File: src/rtl/encoder_input_filter_if.sv
// encoder_input_filter_if
//   Bundles the encoder pins, the filter configuration and the conditioned
//   outputs of encoder_input_filter.
//   Optional build macro: ENC_INDEX_EN adds the index channel signals.
//
//   enable      filter/monitor enable (synchroniser always runs)
//   filt_len    required stable cycles before an output changes (0 acts as 1)
//   clr_err     single-cycle clear of err_illegal, err_cnt, glitch_cnt
//   enc_a_raw   raw A pin, asynchronous
//   enc_b_raw   raw B pin, asynchronous
//   enc_a/b     filtered channel levels
//   edge_a/b    one-cycle pulse on the cycle enc_a/enc_b changes
//   err_illegal sticky flag: both channels changed on the same cycle
//   err_cnt     saturating illegal-transition count
//   glitch_cnt  saturating rejected-glitch count
//   enc_i_raw, enc_i, index_pulse  index channel (ENC_INDEX_EN only)
//
//   master: drives pins/config (system side), slave: the filter itself.

interface encoder_input_filter_if #(
   parameter int FLT_W = 8,
   parameter int ERR_W = 16
);
   logic             enable;
   logic [FLT_W-1:0] filt_len;
   logic             clr_err;
   logic             enc_a_raw;
   logic             enc_b_raw;
   logic             enc_a;
   logic             enc_b;
   logic             edge_a;
   logic             edge_b;
   logic             err_illegal;
   logic [ERR_W-1:0] err_cnt;
   logic [ERR_W-1:0] glitch_cnt;
`ifdef ENC_INDEX_EN
   logic             enc_i_raw;
   logic             enc_i;
   logic             index_pulse;

   modport master (
      output enable, filt_len, clr_err, enc_a_raw, enc_b_raw, enc_i_raw,
      input  enc_a, enc_b, edge_a, edge_b, err_illegal, err_cnt, glitch_cnt,
             enc_i, index_pulse
   );

   modport slave (
      input  enable, filt_len, clr_err, enc_a_raw, enc_b_raw, enc_i_raw,
      output enc_a, enc_b, edge_a, edge_b, err_illegal, err_cnt, glitch_cnt,
             enc_i, index_pulse
   );
`else
   modport master (
      output enable, filt_len, clr_err, enc_a_raw, enc_b_raw,
      input  enc_a, enc_b, edge_a, edge_b, err_illegal, err_cnt, glitch_cnt
   );

   modport slave (
      input  enable, filt_len, clr_err, enc_a_raw, enc_b_raw,
      output enc_a, enc_b, edge_a, edge_b, err_illegal, err_cnt, glitch_cnt
   );
`endif
endinterface

File: src/rtl/encoder_input_filter.sv
// encoder_input_filter
//   Conditions quadrature encoder pins for the decoder core: synchronises
//   the raw pins into clk, rejects pulses shorter than filt_len cycles and
//   flags cycles where A and B change together.
//   Optional build macro: ENC_INDEX_EN adds a filtered index channel and
//   index_pulse (index rising while enc_a = enc_b = 1).
//
//   clk    system clock
//   reset  synchronous, active-high
//   bus    encoder_input_filter_if.slave (pins, config, filtered outputs)
//
//   Parameters: SYNC_STAGES (2..4) synchroniser depth, FLT_W filter length /
//   stability counter width, ERR_W error counter width.

module encoder_input_filter #(
   parameter int SYNC_STAGES = 2,
   parameter int FLT_W       = 8,
   parameter int ERR_W       = 16
) (
   input logic                  clk,
   input logic                  reset,
   encoder_input_filter_if.slave bus
);

   // Channels are handled as a small array: 0 = A, 1 = B, 2 = index.
`ifdef ENC_INDEX_EN
   localparam int NCH = 3;
`else
   localparam int NCH = 2;
`endif

   logic [NCH-1:0]         raw;
   logic [SYNC_STAGES-1:0] sync_q [NCH];
   logic [FLT_W-1:0]       cnt_q  [NCH];
   logic [NCH-1:0]         s;
   logic [NCH-1:0]         enc_q;
   logic [NCH-1:0]         enc_next;
   logic [NCH-1:0]         edge_q;
   logic [NCH-1:0]         diff;
   logic [NCH-1:0]         upd;
   logic [NCH-1:0]         abort;
   logic [FLT_W-1:0]       lm1;
   logic [1:0]             n_abort;
   logic                   illegal;
   logic                   err_q;
   logic [ERR_W-1:0]       err_cnt_q;
   logic [ERR_W-1:0]       glitch_cnt_q;
   logic [ERR_W-1:0]       err_base;
   logic [ERR_W-1:0]       glitch_base;
   logic [ERR_W-1:0]       err_cnt_next;
   logic [ERR_W-1:0]       glitch_cnt_next;
   logic [ERR_W:0]         err_sum;
   logic [ERR_W+1:0]       glitch_sum;

   assign raw[0] = bus.enc_a_raw;
   assign raw[1] = bus.enc_b_raw;
`ifdef ENC_INDEX_EN
   assign raw[2] = bus.enc_i_raw;
`endif

   always_comb begin
      s        = '0;
      diff     = '0;
      upd      = '0;
      abort    = '0;
      enc_next = enc_q;
      n_abort  = '0;
      // Terminal count is L-1 with L = max(filt_len,1).
      lm1 = (bus.filt_len == '0) ? '0 : bus.filt_len - FLT_W'(1);
      for (int c = 0; c < NCH; c++) begin
         s[c]    = sync_q[c][SYNC_STAGES-1];
         diff[c] = s[c] ^ enc_q[c];
         // ">=" rather than "==" so that shrinking filt_len mid-count
         // releases the output on the next differing edge.
         upd[c]   = bus.enable && diff[c] && (cnt_q[c] >= lm1);
         abort[c] = bus.enable && !diff[c] && (cnt_q[c] != '0);
         if (upd[c]) begin
            enc_next[c] = s[c];
         end
         n_abort = n_abort + 2'(abort[c]);
      end

      illegal = upd[0] & upd[1];

      // A clear on the same edge as a new event leaves only the new event.
      err_base     = bus.clr_err ? '0 : err_cnt_q;
      err_sum      = {1'b0, err_base} + (ERR_W+1)'(illegal);
      err_cnt_next = err_sum[ERR_W] ? '1 : err_sum[ERR_W-1:0];

      glitch_base     = bus.clr_err ? '0 : glitch_cnt_q;
      glitch_sum      = {2'b00, glitch_base} + (ERR_W+2)'(n_abort);
      glitch_cnt_next = (|glitch_sum[ERR_W+1:ERR_W]) ? '1 : glitch_sum[ERR_W-1:0];
   end

   always_ff @(posedge clk) begin
      if (reset) begin
         for (int c = 0; c < NCH; c++) begin
            sync_q[c] <= '0;
            cnt_q[c]  <= '0;
         end
         enc_q        <= '0;
         edge_q       <= '0;
         err_q        <= 1'b0;
         err_cnt_q    <= '0;
         glitch_cnt_q <= '0;
      end else begin
         for (int c = 0; c < NCH; c++) begin
            sync_q[c] <= {sync_q[c][SYNC_STAGES-2:0], raw[c]};
            if (!bus.enable || upd[c] || !diff[c]) begin
               cnt_q[c] <= '0;
            end else begin
               cnt_q[c] <= cnt_q[c] + FLT_W'(1);
            end
         end
         enc_q        <= enc_next;
         edge_q       <= upd;
         err_q        <= illegal | (err_q & ~bus.clr_err);
         err_cnt_q    <= err_cnt_next;
         glitch_cnt_q <= glitch_cnt_next;
      end
   end

   assign bus.enc_a       = enc_q[0];
   assign bus.enc_b       = enc_q[1];
   assign bus.edge_a      = edge_q[0];
   assign bus.edge_b      = edge_q[1];
   assign bus.err_illegal = err_q;
   assign bus.err_cnt     = err_cnt_q;
   assign bus.glitch_cnt  = glitch_cnt_q;

`ifdef ENC_INDEX_EN
   logic idx_q;

   // Qualify with the post-update A/B levels so the pulse lines up with
   // the cycle on which enc_i is first seen high.
   always_ff @(posedge clk) begin
      if (reset) begin
         idx_q <= 1'b0;
      end else begin
         idx_q <= upd[2] & s[2] & enc_next[0] & enc_next[1];
      end
   end

   assign bus.enc_i       = enc_q[2];
   assign bus.index_pulse = idx_q;
`endif

endmodule

File: src/flat_wrapper.sv
// flat-port wrapper written by rule: the top's interface ports become plain ports
module encoder_input_filter_flat 
#(
   parameter int SYNC_STAGES = 2,
   parameter int FLT_W       = 8,
   parameter int ERR_W       = 16
)
  (clk, reset, bus_enable, bus_filt_len, bus_clr_err, bus_enc_a_raw, bus_enc_b_raw, bus_enc_a, bus_enc_b, bus_edge_a, bus_edge_b, bus_err_illegal, bus_err_cnt, bus_glitch_cnt);
  encoder_input_filter_if #(.FLT_W(FLT_W), .ERR_W(ERR_W)) bus_i ();
  input logic clk;
  input logic reset;
  input wire logic [$bits(bus_i.enable)-1:0] bus_enable;
  input wire logic [$bits(bus_i.filt_len)-1:0] bus_filt_len;
  input wire logic [$bits(bus_i.clr_err)-1:0] bus_clr_err;
  input wire logic [$bits(bus_i.enc_a_raw)-1:0] bus_enc_a_raw;
  input wire logic [$bits(bus_i.enc_b_raw)-1:0] bus_enc_b_raw;
  output wire logic [$bits(bus_i.enc_a)-1:0] bus_enc_a;
  output wire logic [$bits(bus_i.enc_b)-1:0] bus_enc_b;
  output wire logic [$bits(bus_i.edge_a)-1:0] bus_edge_a;
  output wire logic [$bits(bus_i.edge_b)-1:0] bus_edge_b;
  output wire logic [$bits(bus_i.err_illegal)-1:0] bus_err_illegal;
  output wire logic [$bits(bus_i.err_cnt)-1:0] bus_err_cnt;
  output wire logic [$bits(bus_i.glitch_cnt)-1:0] bus_glitch_cnt;
  assign bus_i.enable = bus_enable;
  assign bus_i.filt_len = bus_filt_len;
  assign bus_i.clr_err = bus_clr_err;
  assign bus_i.enc_a_raw = bus_enc_a_raw;
  assign bus_i.enc_b_raw = bus_enc_b_raw;
  assign bus_enc_a = bus_i.enc_a;
  assign bus_enc_b = bus_i.enc_b;
  assign bus_edge_a = bus_i.edge_a;
  assign bus_edge_b = bus_i.edge_b;
  assign bus_err_illegal = bus_i.err_illegal;
  assign bus_err_cnt = bus_i.err_cnt;
  assign bus_glitch_cnt = bus_i.glitch_cnt;
  encoder_input_filter #(.SYNC_STAGES(SYNC_STAGES), .FLT_W(FLT_W), .ERR_W(ERR_W)) u_core (.clk(clk), .reset(reset), .bus(bus_i));
endmodule
File: config.mk
export PLATFORM = asap7
export DESIGN_NAME = encoder_input_filter_flat
export DESIGN_NICKNAME = d
export VERILOG_FILES = /design/src/rtl/encoder_input_filter_if.sv /design/src/rtl/encoder_input_filter.sv /design/src/flat_wrapper.sv
export SDC_FILE = /design/constraint.sdc
export NUM_CORES = 1
export LEC_CHECK = 0
export BUFFER_PORTS_ARGS = -buffer_cell BUFx4_ASAP7_75t_R
export CAP_MARGIN = 20
export CORE_MARGIN = 1.5
export CORE_UTILIZATION = 30
export CORNER = TC
export CTS_CLUSTER_SIZE = 10
export DETAILED_ROUTE_END_ITERATION = 10
export SKIP_CTS_REPAIR_TIMING = 1
export SLEW_MARGIN = 20
export SYNTH_ARGS = -nofsm -noshare
export SYNTH_HDL_FRONTEND = slang
export SYNTH_SLANG_ARGS = --single-unit
File: constraint.sdc
# times in ps, capacitances in fF
create_clock -name clk -period 1780 [get_ports clk]
set_clock_uncertainty 5 [all_clocks]
set_input_delay 267 -clock clk [delete_from_list [all_inputs] [get_ports clk]]
set_output_delay 267 -clock clk [all_outputs]
set_load 2 [all_outputs]
==> metrics.csv, run 1 <==
stage;metric;value;unit
outcome;outcome;completed;
clocking;CTS tree;done;
place;IO Port Bufs;50;
timing;Rel. slew slack;0.485;
floorplanning;Core Region;184;sq um
worst_setup_path;CP endpoint kind;flip-flop;
worst_setup_path;family with the most delay on the worst path;simple AND/OR/NAND/NOR gates;
cells_and_area;synthesis-to-finish area growth;12.6;%
power_and_ir_drop;worst vdd ir;0.000430;V
worst_setup_path;Worst Path Arrival;783;ps
clocking;CTS Buf Count;9;
cells_and_area;Final Instance Area;63.3;sq um
timing;Slew Viols, Final;0;
worst_setup_path;RR Endpoint;u_core.bus.glitch_cnt[8]$_SDFF_PP0_;
clocking;H-Tree Level Count;3;
timing;Final min period;742;ps
synth;top cells by area, synth;DFFHQNx1 30%, OR3x1 5.8%, OA21x2 5.4%, INVx1 5.3%, XNOR2x2 5.1%;
worst_setup_path;worst reg2reg path depth;13;
routing;Iter 0 DRT Violations;101;
worst_setup_path;R2R Setup Slk;1155;ps
cells_and_area;Fillers;880;
cells_and_area;Post-Route Utilization;0.343;
place;routability cong.;0.552;
power_and_ir_drop;Static Leakage;61.6;nW
min_path;WHS Endpoint;u_core.sync_q[0][3]$_SDFF_PP0_;
clocking;clock slew at reported path FFs;20;ps
cells_and_area;Final nets;511;
place;area post-placement;61.6;sq um
synth;sequential share of the synthesized area;0.296;
floorplanning;io pins;51;
synth;Synth async-reset ratio;0;
power_and_ir_drop;Pwr Total;74.1;uW
clocking;CTS root buf;BUFx4;
synth;synthesized flop and latch total;57;
worst_setup_path;Critical Path RT;1822;ps
synth;Synth Instances;465;
routing;Routed Antenna Nets;0;
worst_setup_path;crit path launch type;input pin;
routing;vias per cell;6.78;
floorplanning;Starting Density;0.305;
synth;Ys Warns;1;
synth;prevailing post-synth register cell;DFFHQNx1;
synth;top-area cell type share of the netlist area;0.296;
timing;final hold vios;0;
worst_setup_path;worst-path cell chain;BUFx4 -> OR2x2 -> FAx1 -> INVx1 -> OR5x1 -> OR4x1 -> OR2x2 -> OR4x1 -> OR4x1 -> OR4x1 -> OA21x2 -> NOR2x1;
clocking;Sink Count;57;
global_routing;vias in the first global route;3748;
worst_setup_path;CP Buf/Inv Count;2;
synth;Netlist cell types;36;
worst_setup_path;crit path kind;input pin to flip-flop;
timing;final hold slack;44.3;ps
timing;RSZ-0062 raised after global routing;no;
worst_setup_path;max incr delay on CP;85;ps
cells_and_area;share of cells above drive strength 1;0.350;
clocking;worst skew pair latency;61;ps
clocking;clk buf depth;2;
global_routing;total grt overflow;0;
timing;fin crit share;0.417;
timing;total negative slack;0;ps
min_path;Hold Crit Start;u_core.sync_q[0][2]$_SDFF_PP0_;
power_and_ir_drop;pwr dens;1170;mW/mm^2
routing;router iterations before antenna repair;4;
min_path;hold crit path type;flip-flop to flip-flop;
timing;f_max;1350;MHz
cells_and_area;commonest non-fill, non-tap cell in the layout;INVx1;
floorplanning;die height;16.7;microns
routing;DR vias;4068;
timing;final setup violation count;0;
flow_run;max-cap viol count;0;
worst_setup_path;critical path fanouts, max;35;
floorplanning;standard-cell row count;50;
min_path;WHS Path Cells;1;
synth;syn nets;480;
worst_setup_path;Critical Path Slowest Stage Cell;OR4x1;
floorplanning;die area;278;sq um
place;DP HPWL;866;microns
worst_setup_path;r2r startpoint;u_core.cnt_q[0][3]$_SDFF_PN0_;
global_routing;maximum number of pins on one net before global-route repair;36;
global_routing;first-pass GRT wire length;1.82;mm
worst_setup_path;Worst path most repeated cell;OR4x1;
timing;measured slew at the worst slew-check pin;165;ps
routing;Wirelength per Cell;1.88;microns
global_routing;gr usage total;0.0497;
routing;final wirelength;1.13;mm
cells_and_area;most frequent cells in the layout;68 x INVx1, 59 x BUFx4, 57 x DFFHQNx1;
floorplanning;chip width;16.7;microns
synth;Syn Std Cell Area;56.2;sq um
cells_and_area;# diodes;0;
routing;drt drc;0;
synth;syn avg cell area;0.121;sq um
synth;area leader, netlist;DFFHQNx1;
[worst reg2reg max path: cells and delay by family (launching register included)]
| kind | cells | stage delay (ps) |
|---|---|---|
| buffers and inverters | 1 | 23 |
| AOI/OAI and AO/OA | 1 | 42 |
| adders and majority gates | 1 | 25 |
| and+or+nand+nor | 10 | 432 |
| DFF | 1 | 85 |
[cells by family after synthesis]
logic type / share of synthesized area
simple gates: 0.324
buf+inv: 0.0989
compound gates: 0.212
flops: 0.296
xor+xnor: 0.0628
fa+ha+maj: 0.00597
[per-layer routing]
layer  vias to the layer above  GRT usage  wire [microns]
M4                          28     0.0200              96
M6                           0          0               0
M1                        1671          -               -
M7                           -          0               0
M2                        2185      0.114             456
M3                         184     0.0964             550
M5                           0     0.0116              24
[worst max-delay path by stage]
| stage | startpoint | endpoint | slack [ps] | cells after the start |
|---|---|---|---|---|
| after floorplan | bus_clr_err | u_core.bus.glitch_cnt[6]$_SDFF_PP0_ | 980 | 15 |
| after global placement | bus_clr_err | u_core.bus.glitch_cnt[3]$_SDFF_PP0_ | 984 | 12 |
| after detailed placement | bus_clr_err | u_core.bus.glitch_cnt[4]$_SDFF_PP0_ | 978 | 12 |
| after CTS | bus_clr_err | u_core.bus.glitch_cnt[4]$_SDFF_PP0_ | 1048 | 12 |
| after global routing | bus_clr_err | u_core.bus.glitch_cnt[8]$_SDFF_PP0_ | 1031 | 12 |
| final | bus_clr_err | u_core.bus.glitch_cnt[8]$_SDFF_PP0_ | 1038 | 12 |
[per-stage QoR]
step	std cells	worst slack, ps
floorplan	465	980
global placement	585	984
detailed placement	585	978
CTS	600	1048
global route	600	1031
finish	600	1038
[Yosys cell counts, types with 13 or more instances]
library cell,count
BUFx2,23
XNOR2x2,18
OR2x2,28
NAND2x1,15
AND3x1,18
INVx1,68
AND2x2,13
AOI21x1,16
AO21x1,14
OA21x2,30
OR3x1,37
OR4x1,26
DFFHQNx1,57
NOR2x1,20
[power by group]
| group | switching [mW] | total, mW | internal, mW |
|---|---|---|---|
| clock | 0.0140 | 0.0297 | 0.0157 |
| combinational | 0.00374 | 0.00632 | 0.00254 |
| sequential | 0.000119 | 0.0380 | 0.0379 |
[state kept, by name, indices dropped and copies added, names as in the netlist]
register and flops:
u_core.edge_q 2, u_core.cnt_q 16, u_core.bus.err_illegal 1, u_core.enc_q 2, u_core.bus.glitch_cnt 16, u_core.bus.err_cnt 16
u_core.sync_q 4
[layout make-up]
type	count	area, sq um	area share
Sequential cell	57	16.6	0.263
Timing Repair Buffer	50	5.10	0.0806
Clock buffer	14	1.55	0.0244
Clock inverter	1	0.102	0.00161
Inverter	68	2.97	0.0470
Tap cell	100	2.92	0.0461
Multi-Input combinational cell	310	34.0	0.538
(Power assumes the default switching activity.)
==> inputs of run 2 (changes only) <==
==> constraint.sdc (replaced) <==
# times in ps, capacitances in fF
create_clock -name clk -period 680 [get_ports clk]
set_clock_uncertainty 5 [all_clocks]
set_input_delay 102 -clock clk [delete_from_list [all_inputs] [get_ports clk]]
set_output_delay 102 -clock clk [all_outputs]
set_load 2 [all_outputs]
==> metrics.csv, run 2 (synthesized netlist as in run 1, its figures left out) <==
stage;metric;value;unit;change
outcome;outcome;completed;;unchanged
floorplanning;chip width;16.7;microns;unchanged
timing;final setup violation count;0;;unchanged
worst_setup_path;R2R Setup Slk;74;ps;was 1155 ps
cells_and_area;# diodes;0;;unchanged
cells_and_area;commonest non-fill, non-tap cell in the layout;INVx1;;unchanged
clocking;CTS root buf;BUFx4;;unchanged
floorplanning;standard-cell row count;50;;unchanged
place;dpl ws;62.9;ps;was 978 ps
timing;RSZ-0062 raised after global routing;no;;unchanged
routing;drt drc;0;;unchanged
clocking;CTS tree;done;;unchanged
timing;fin crit share;0.892;;
timing;Rel. slew slack;0.586;;was 0.485
worst_setup_path;crit path launch type;flip-flop;;was input pin
place;Inst Count DP;591;;was 585
timing;f_max;1650;MHz;
worst_setup_path;r2r startpoint;u_core.cnt_q[1][6]$_SDFF_PN0_;;was u_core.cnt_q[0][3]$_SDFF_PN0_
global_routing;vias in the first global route;3938;;was 3748
place;routability cong.;0.535;;was 0.552
floorplanning;Starting Density;0.305;;unchanged
power_and_ir_drop;worst vdd ir;0.00105;V;was 0.000430 V
min_path;Hold Crit Start;u_core.sync_q[0][0]$_SDFF_PP0_;;was u_core.sync_q[0][2]$_SDFF_PP0_
clocking;CTS Buf Count;9;;unchanged
routing;Iter 0 DRT Violations;48;;was 101
cells_and_area;share of cells above drive strength 1;0.359;;was 0.350
timing;measured slew at the worst slew-check pin;133;ps;was 165 ps
flow_run;max-cap viol count;0;;unchanged
cells_and_area;non-filler cells in the finished layout;607;;was 600
cells_and_area;Final Instance Area;64.9;sq um;was 63.3 sq um
worst_setup_path;critical path fanouts, max;12;;was 35
worst_setup_path;worst reg2reg path depth;13;;unchanged
global_routing;first-pass GRT wire length;1.87;mm;was 1.82 mm
worst_setup_path;RR Endpoint;u_core.bus.glitch_cnt[4]$_SDFF_PP0_;;was u_core.bus.glitch_cnt[8]$_SDFF_PP0_
cells_and_area;most frequent cells in the layout;68 x INVx1, 59 x BUFx4, 57 x DFFHQNx1;;unchanged
cells_and_area;Fillers;914;;was 880
timing;Slew Viols, Final;0;;unchanged
min_path;hold crit path type;flip-flop to flip-flop;;unchanged
power_and_ir_drop;pwr dens;3640;mW/mm^2;was 1170 mW/mm^2
place;IO Port Bufs;50;;unchanged
clocking;H-Tree Level Count;3;;unchanged
floorplanning;Core Region;184;sq um;unchanged
min_path;WHS Path Cells;1;;unchanged
routing;final wirelength;1.14;mm;was 1.13 mm
place;area post-placement;62.2;sq um;was 61.6 sq um
routing;vias per cell;6.85;;was 6.78
cells_and_area;Post-Route Utilization;0.352;;was 0.343
worst_setup_path;Worst Path Arrival;650;ps;was 783 ps
cells_and_area;Final nets;517;;was 511
floorplanning;io pins;51;;unchanged
floorplanning;die height;16.7;microns;unchanged
timing;total negative slack;0;ps;unchanged
timing;Final min period;606;ps;
routing;router iterations before antenna repair;3;;was 4
routing;Routed Antenna Nets;0;;unchanged
cells_and_area;synthesis-to-finish area growth;15.5;%;was 12.6%
clocking;clk buf depth;2;;unchanged
routing;DR vias;4160;;was 4068
floorplanning;die area;278;sq um;unchanged
worst_setup_path;Critical Path RT;724;ps;was 1822 ps
global_routing;maximum number of pins on one net before global-route repair;33;;was 36
min_path;WHS Endpoint;u_core.sync_q[0][1]$_SDFF_PP0_;;was u_core.sync_q[0][3]$_SDFF_PP0_
worst_setup_path;Crit. Startpoint;u_core.cnt_q[1][6]$_SDFF_PN0_;;was bus_clr_err
power_and_ir_drop;Static Leakage;64.6;nW;was 61.6 nW
routing;Wirelength per Cell;1.88;microns;about the same
timing;final hold vios;0;;unchanged
global_routing;gr usage total;0.0506;;was 0.0497
clocking;Sink Count;57;;unchanged
worst_setup_path;CP endpoint kind;flip-flop;;unchanged
timing;worst setup margin;73.6;ps;was 1038 ps
worst_setup_path;crit path kind;flip-flop to flip-flop;;was input pin to flip-flop
place;DP HPWL;882;microns;was 866 microns
global_routing;total grt overflow;0;;unchanged
clocking;worst skew pair latency;63;ps;was 61 ps
clocking;clock slew at reported path FFs;23;ps;was 20 ps
[run 2: changes by cell type in the layout (fill, tap and decap cells not counted), sizes merged]
cell	previous run	this run
INV	69	70
BUF	64	70
[run 2: where the power goes]
group	internal, mW	leakage (nW)	switching (mW)	total, mW
sequential	0.0990	12.5	0.000317	0.0993
combinational	0.00679	48.2	0.00976	0.0166
clock	0.0778	3.90	0.0425	0.120
total	0.184	64.6	0.0525	0.236
[run 2: layout make-up]
cell class                      count  area [sq um]  share of cell area
Clock buffer                       14          2.55              0.0393
Clock inverter                      2         0.190             0.00292
Inverter                           68          2.97              0.0458
Multi-Input combinational cell    310          34.0               0.524
Sequential cell                    57          16.6               0.256
Tap cell                          100          2.92              0.0449
Timing Repair Buffer               56          5.63              0.0867
[run 2: how the worst max path moves through the flow]
stage	endpoint	slack, ps
6_report	u_core.bus.glitch_cnt[4]$_SDFF_PP0_	74
5_1_grt	u_core.bus.glitch_cnt[4]$_SDFF_PP0_	53
4_1_cts	u_core.bus.glitch_cnt[4]$_SDFF_PP0_	72
2_1_floorplan	u_core.bus.glitch_cnt[6]$_SDFF_PP0_	45
3_5_place_dp	u_core.bus.glitch_cnt[3]$_SDFF_PP0_	63
3_3_place_gp	u_core.bus.glitch_cnt[4]$_SDFF_PP0_	69
[run 2: critical path, cell delays in order, from the launching register on]
cell and delay (ps):
DFFHQNx1 78, AND4x1 30, AND5x1 26, OR3x1 33, FAx1 22, INVx1 23
OR5x1 60, OR4x1 49, OR2x2 35, OR4x1 44, OR4x1 52, OR4x1 87
OA21x2 39, NOR2x1 10
[run 2: layer usage]
| layer | vias up | routed length (microns) | global-route usage |
|---|---|---|---|
| M1 | 1684 | - | - |
| M2 | 2277 | 481 | 0.113 |
| M3 | 163 | 562 | 0.102 |
| M4 | 36 | 74 | 0.0184 |
| M5 | 0 | 26 | 0.0128 |
| M6 | 0 | 0 | 0 |
| M7 | - | 0 | 0 |
[run 2: metrics by stage]
step                      power [mW]  hold WS, ps
after floorplan                0.117         43.9
after global placement         0.120         44.4
after detailed placement       0.120         44.6
after CTS                      0.237         44.5
after global routing           0.242         45.3
final                          0.236         44.4
==> inputs of run 3 (changes only) <==
--- a/config.mk
+++ b/config.mk
@@ -5,6 +5,7 @@
 export SDC_FILE = /design/constraint.sdc
 export NUM_CORES = 1
 export LEC_CHECK = 0
+export ABC_AREA = 1
 export BUFFER_PORTS_ARGS = -buffer_cell BUFx4_ASAP7_75t_R
 export CAP_MARGIN = 20
 export CORE_MARGIN = 1.5
==> metrics.csv, run 3 <==
stage;metric;value;unit;change
floorplanning;io pins;51;;unchanged
clocking;H-Tree Level Count;3;;unchanged
cells_and_area;synthesis-to-finish area growth;16.8;%;was 15.5%
cells_and_area;non-filler cells in the finished layout;642;;was 607
routing;drt drc;0;;unchanged
worst_setup_path;Critical Path Slowest Stage Cell;OR4x1;;unchanged
floorplanning;chip width;16.8;microns;was 16.7 microns
clocking;CTS Buf Count;9;;unchanged
min_path;WHS Path Cells;1;;unchanged
synth;area leader, netlist;DFFHQNx1;;unchanged
worst_setup_path;crit path kind;flip-flop to flip-flop;;unchanged
routing;DR vias;3807;;was 4160
floorplanning;Starting Density;0.307;;was 0.305
worst_setup_path;Crit. Startpoint;u_core.cnt_q[0][6]$_SDFF_PN0_;;was u_core.cnt_q[1][6]$_SDFF_PN0_
power_and_ir_drop;Static Leakage;62.2;nW;was 64.6 nW
worst_setup_path;Worst Path Arrival;574;ps;was 650 ps
synth;syn avg cell area;0.117;sq um;was 0.121 sq um
min_path;WHS Endpoint;u_core.sync_q[0][3]$_SDFF_PP0_;;was u_core.sync_q[0][1]$_SDFF_PP0_
cells_and_area;# diodes;0;;unchanged
clocking;worst skew pair latency;62;ps;was 63 ps
floorplanning;Core Region;185;sq um;was 184 sq um
worst_setup_path;Worst path most repeated cell;AND3x1;;was OR4x1
min_path;Hold Crit Start;u_core.sync_q[0][2]$_SDFF_PP0_;;was u_core.sync_q[0][0]$_SDFF_PP0_
global_routing;total grt overflow;0;;unchanged
global_routing;maximum number of pins on one net before global-route repair;36;;was 33
floorplanning;die area;281;sq um;was 278 sq um
power_and_ir_drop;pwr dens;3420;mW/mm^2;was 3640 mW/mm^2
global_routing;vias in the first global route;3770;;was 3938
timing;fin crit share;0.781;;was 0.892
worst_setup_path;max incr delay on CP;85;ps;was 87 ps
floorplanning;standard-cell row count;50;;unchanged
synth;Synth async-reset ratio;0;;unchanged
worst_setup_path;worst-path cell chain;AND4x1 -> AND5x1 -> OR3x1 -> FAx1 -> AND2x2 -> AND3x1 -> AND3x1 -> AND3x1 -> AND3x1 -> INVx1 -> OR3x1 -> OR4x1 -> AOI21x1;;was AND4x1 -> AND5x1 -> OR3x1 -> FAx1 -> INVx1 -> OR5x1 -> OR4x1 -> OR2x2 -> OR4x1 -> OR4x1 -> OR4x1 -> OA21x2 -> NOR2x1
routing;final wirelength;1.07;mm;was 1.14 mm
timing;final hold vios;0;;unchanged
worst_setup_path;RR Endpoint;u_core.bus.glitch_cnt[5]$_SDFF_PP0_;;was u_core.bus.glitch_cnt[4]$_SDFF_PP0_
clocking;Sink Count;57;;unchanged
synth;sequential share of the synthesized area;0.293;;was 0.296
worst_setup_path;critical path fanouts, max;13;;was 12
synth;top cells by area, synth;DFFHQNx1 29%, NAND2x1 10%, AOI21x1 10%, NOR2x1 8.9%, INVx1 7.4%;;was DFFHQNx1 30%, OR3x1 5.8%, OA21x2 5.4%, INVx1 5.3%, XNOR2x2 5.1%
worst_setup_path;family with the most delay on the worst path;simple AND/OR/NAND/NOR gates;;unchanged
cells_and_area;most frequent cells in the layout;96 x INVx1, 66 x NAND2x1, 59 x BUFx4;;was 68 x INVx1, 59 x BUFx4, 57 x DFFHQNx1
cells_and_area;Final nets;552;;was 517
synth;top-count cell post-synth;INVx1;;unchanged
global_routing;gr usage total;0.0477;;was 0.0506
clocking;CTS root buf;BUFx4;;unchanged
place;IO Port Bufs;50;;unchanged
place;routability cong.;0.537;;was 0.535
cells_and_area;commonest non-fill, non-tap cell in the layout;INVx1;;unchanged
routing;Routed Antenna Nets;0;;unchanged
timing;Final min period;531;ps;was 606 ps
place;Inst Count DP;626;;was 591
worst_setup_path;CP Buf/Inv Count;1;;unchanged
synth;Netlist cell types;33;;was 36
min_path;hold crit path type;flip-flop to flip-flop;;unchanged
timing;total negative slack;0;ps;unchanged
timing;RSZ-0062 raised after global routing;no;;unchanged
cells_and_area;Fillers;924;;was 914
place;DP HPWL;861;microns;was 882 microns
synth;top-area cell type share of the netlist area;0.293;;was 0.296
synth;syn nets;501;;was 480
cells_and_area;share of cells above drive strength 1;0.240;;was 0.359
worst_setup_path;R2R Setup Slk;149;ps;was 74 ps
timing;final setup violation count;0;;unchanged
worst_setup_path;r2r startpoint;u_core.cnt_q[0][6]$_SDFF_PN0_;;was u_core.cnt_q[1][6]$_SDFF_PN0_
synth;synthesized flop and latch total;57;;unchanged
routing;vias per cell;5.93;;was 6.85
global_routing;first-pass GRT wire length;1.75;mm;was 1.87 mm
clocking;clk buf depth;2;;unchanged
synth;synth cell count leaders;96 x INVx1, 66 x NAND2x1, 58 x NOR2x1;;was 68 x INVx1, 57 x DFFHQNx1, 37 x OR3x1
outcome;outcome;completed;;unchanged
routing;Wirelength per Cell;1.66;microns;was 1.88 microns
synth;prevailing post-synth register cell;DFFHQNx1;;unchanged
synth;Syn Std Cell Area;56.8;sq um;was 56.2 sq um
flow_run;max-cap viol count;0;;unchanged
timing;Slew Viols, Final;0;;unchanged
clocking;clock slew at reported path FFs;19;ps;was 23 ps
synth;Synth Instances;486;;was 465
floorplanning;die height;16.8;microns;was 16.7 microns
power_and_ir_drop;worst vdd ir;0.00134;V;was 0.00105 V
worst_setup_path;worst reg2reg path depth;13;;unchanged
timing;measured slew at the worst slew-check pin;135;ps;was 133 ps
worst_setup_path;Critical Path RT;722;ps;was 724 ps
routing;Iter 0 DRT Violations;50;;was 48
timing;f_max;1880;MHz;was 1650 MHz
routing;router iterations before antenna repair;2;;was 3
synth;Ys Warns;1;;unchanged
worst_setup_path;crit path launch type;flip-flop;;unchanged
timing;Rel. slew slack;0.578;;was 0.586
worst_setup_path;CP endpoint kind;flip-flop;;unchanged
clocking;CTS tree;done;;unchanged
-- run 3: kinds of logic (layout without fill, tap and decap cells) --
logic type	Yosys count	count (layout)	share of synthesized area
DFF	57	57	0.293
buffers and inverters	107	163	0.0924
and+or+nand+nor	203	203	0.352
xor gates and xnor gates	25	25	0.0706
AOI/OAI and AO/OA	90	90	0.182
adders and majority gates	4	4	0.0105
-- run 3: stage by stage --
step	util	area [sq um]	worst slack [ps]	hold WS (ps)	power, mW
finish	0.358	66.3	149	44.4	0.227
global route	0.358	66.3	125	46.0	0.233
CTS	0.358	66.3	147	44.9	0.229
detailed placement	0.345	63.8	111	44.6	0.122
global placement	0.345	63.8	116	44.9	0.122
floorplan	-	56.8	92.5	43.6	0.118
-- run 3: area by class of cell --
cell class,instances,area [sq um],area share
timing repair buffer,51,5.19,0.0783
tap,100,2.92,0.0440
multi-input combinational,322,34.9,0.527
inverter,96,4.20,0.0633
clock inverter,1,0.0729,0.00110
clock buffer,15,2.39,0.0361
sequential,57,16.6,0.251
-- run 3: how the worst max path moves through the flow --
stage                                           end  slack, ps  cells after the start
3_5_place_dp    u_core.bus.glitch_cnt[5]$_SDFF_PP0_        111                     13
4_1_cts         u_core.bus.glitch_cnt[5]$_SDFF_PP0_        147                     13
2_1_floorplan  u_core.bus.glitch_cnt[10]$_SDFF_PP0_         92                     15
5_1_grt        u_core.bus.glitch_cnt[11]$_SDFF_PP0_        125                     13
3_3_place_gp    u_core.bus.glitch_cnt[4]$_SDFF_PP0_        116                     13
6_report        u_core.bus.glitch_cnt[5]$_SDFF_PP0_        149                     13
-- run 3: layer usage --
layer  part of all wire  wire (microns)  up-vias  global-route usage
M1                    -               -     1621                   -
M2                 0.43             460     2026               0.107
M3                 0.48             506      128              0.0936
M4                0.067              71       32              0.0198
M5                0.025              27        0              0.0114
M6                    0               0        0                   0
M7                    0               0        -                   0
-- run 3: power breakdown --
group / switching [mW] / total (mW) / internal, mW
Sequential: 0.000257 / 0.0993 / 0.0991
Combinational: 0.0119 / 0.0186 / 0.00662
Clock: 0.0392 / 0.109 / 0.0698
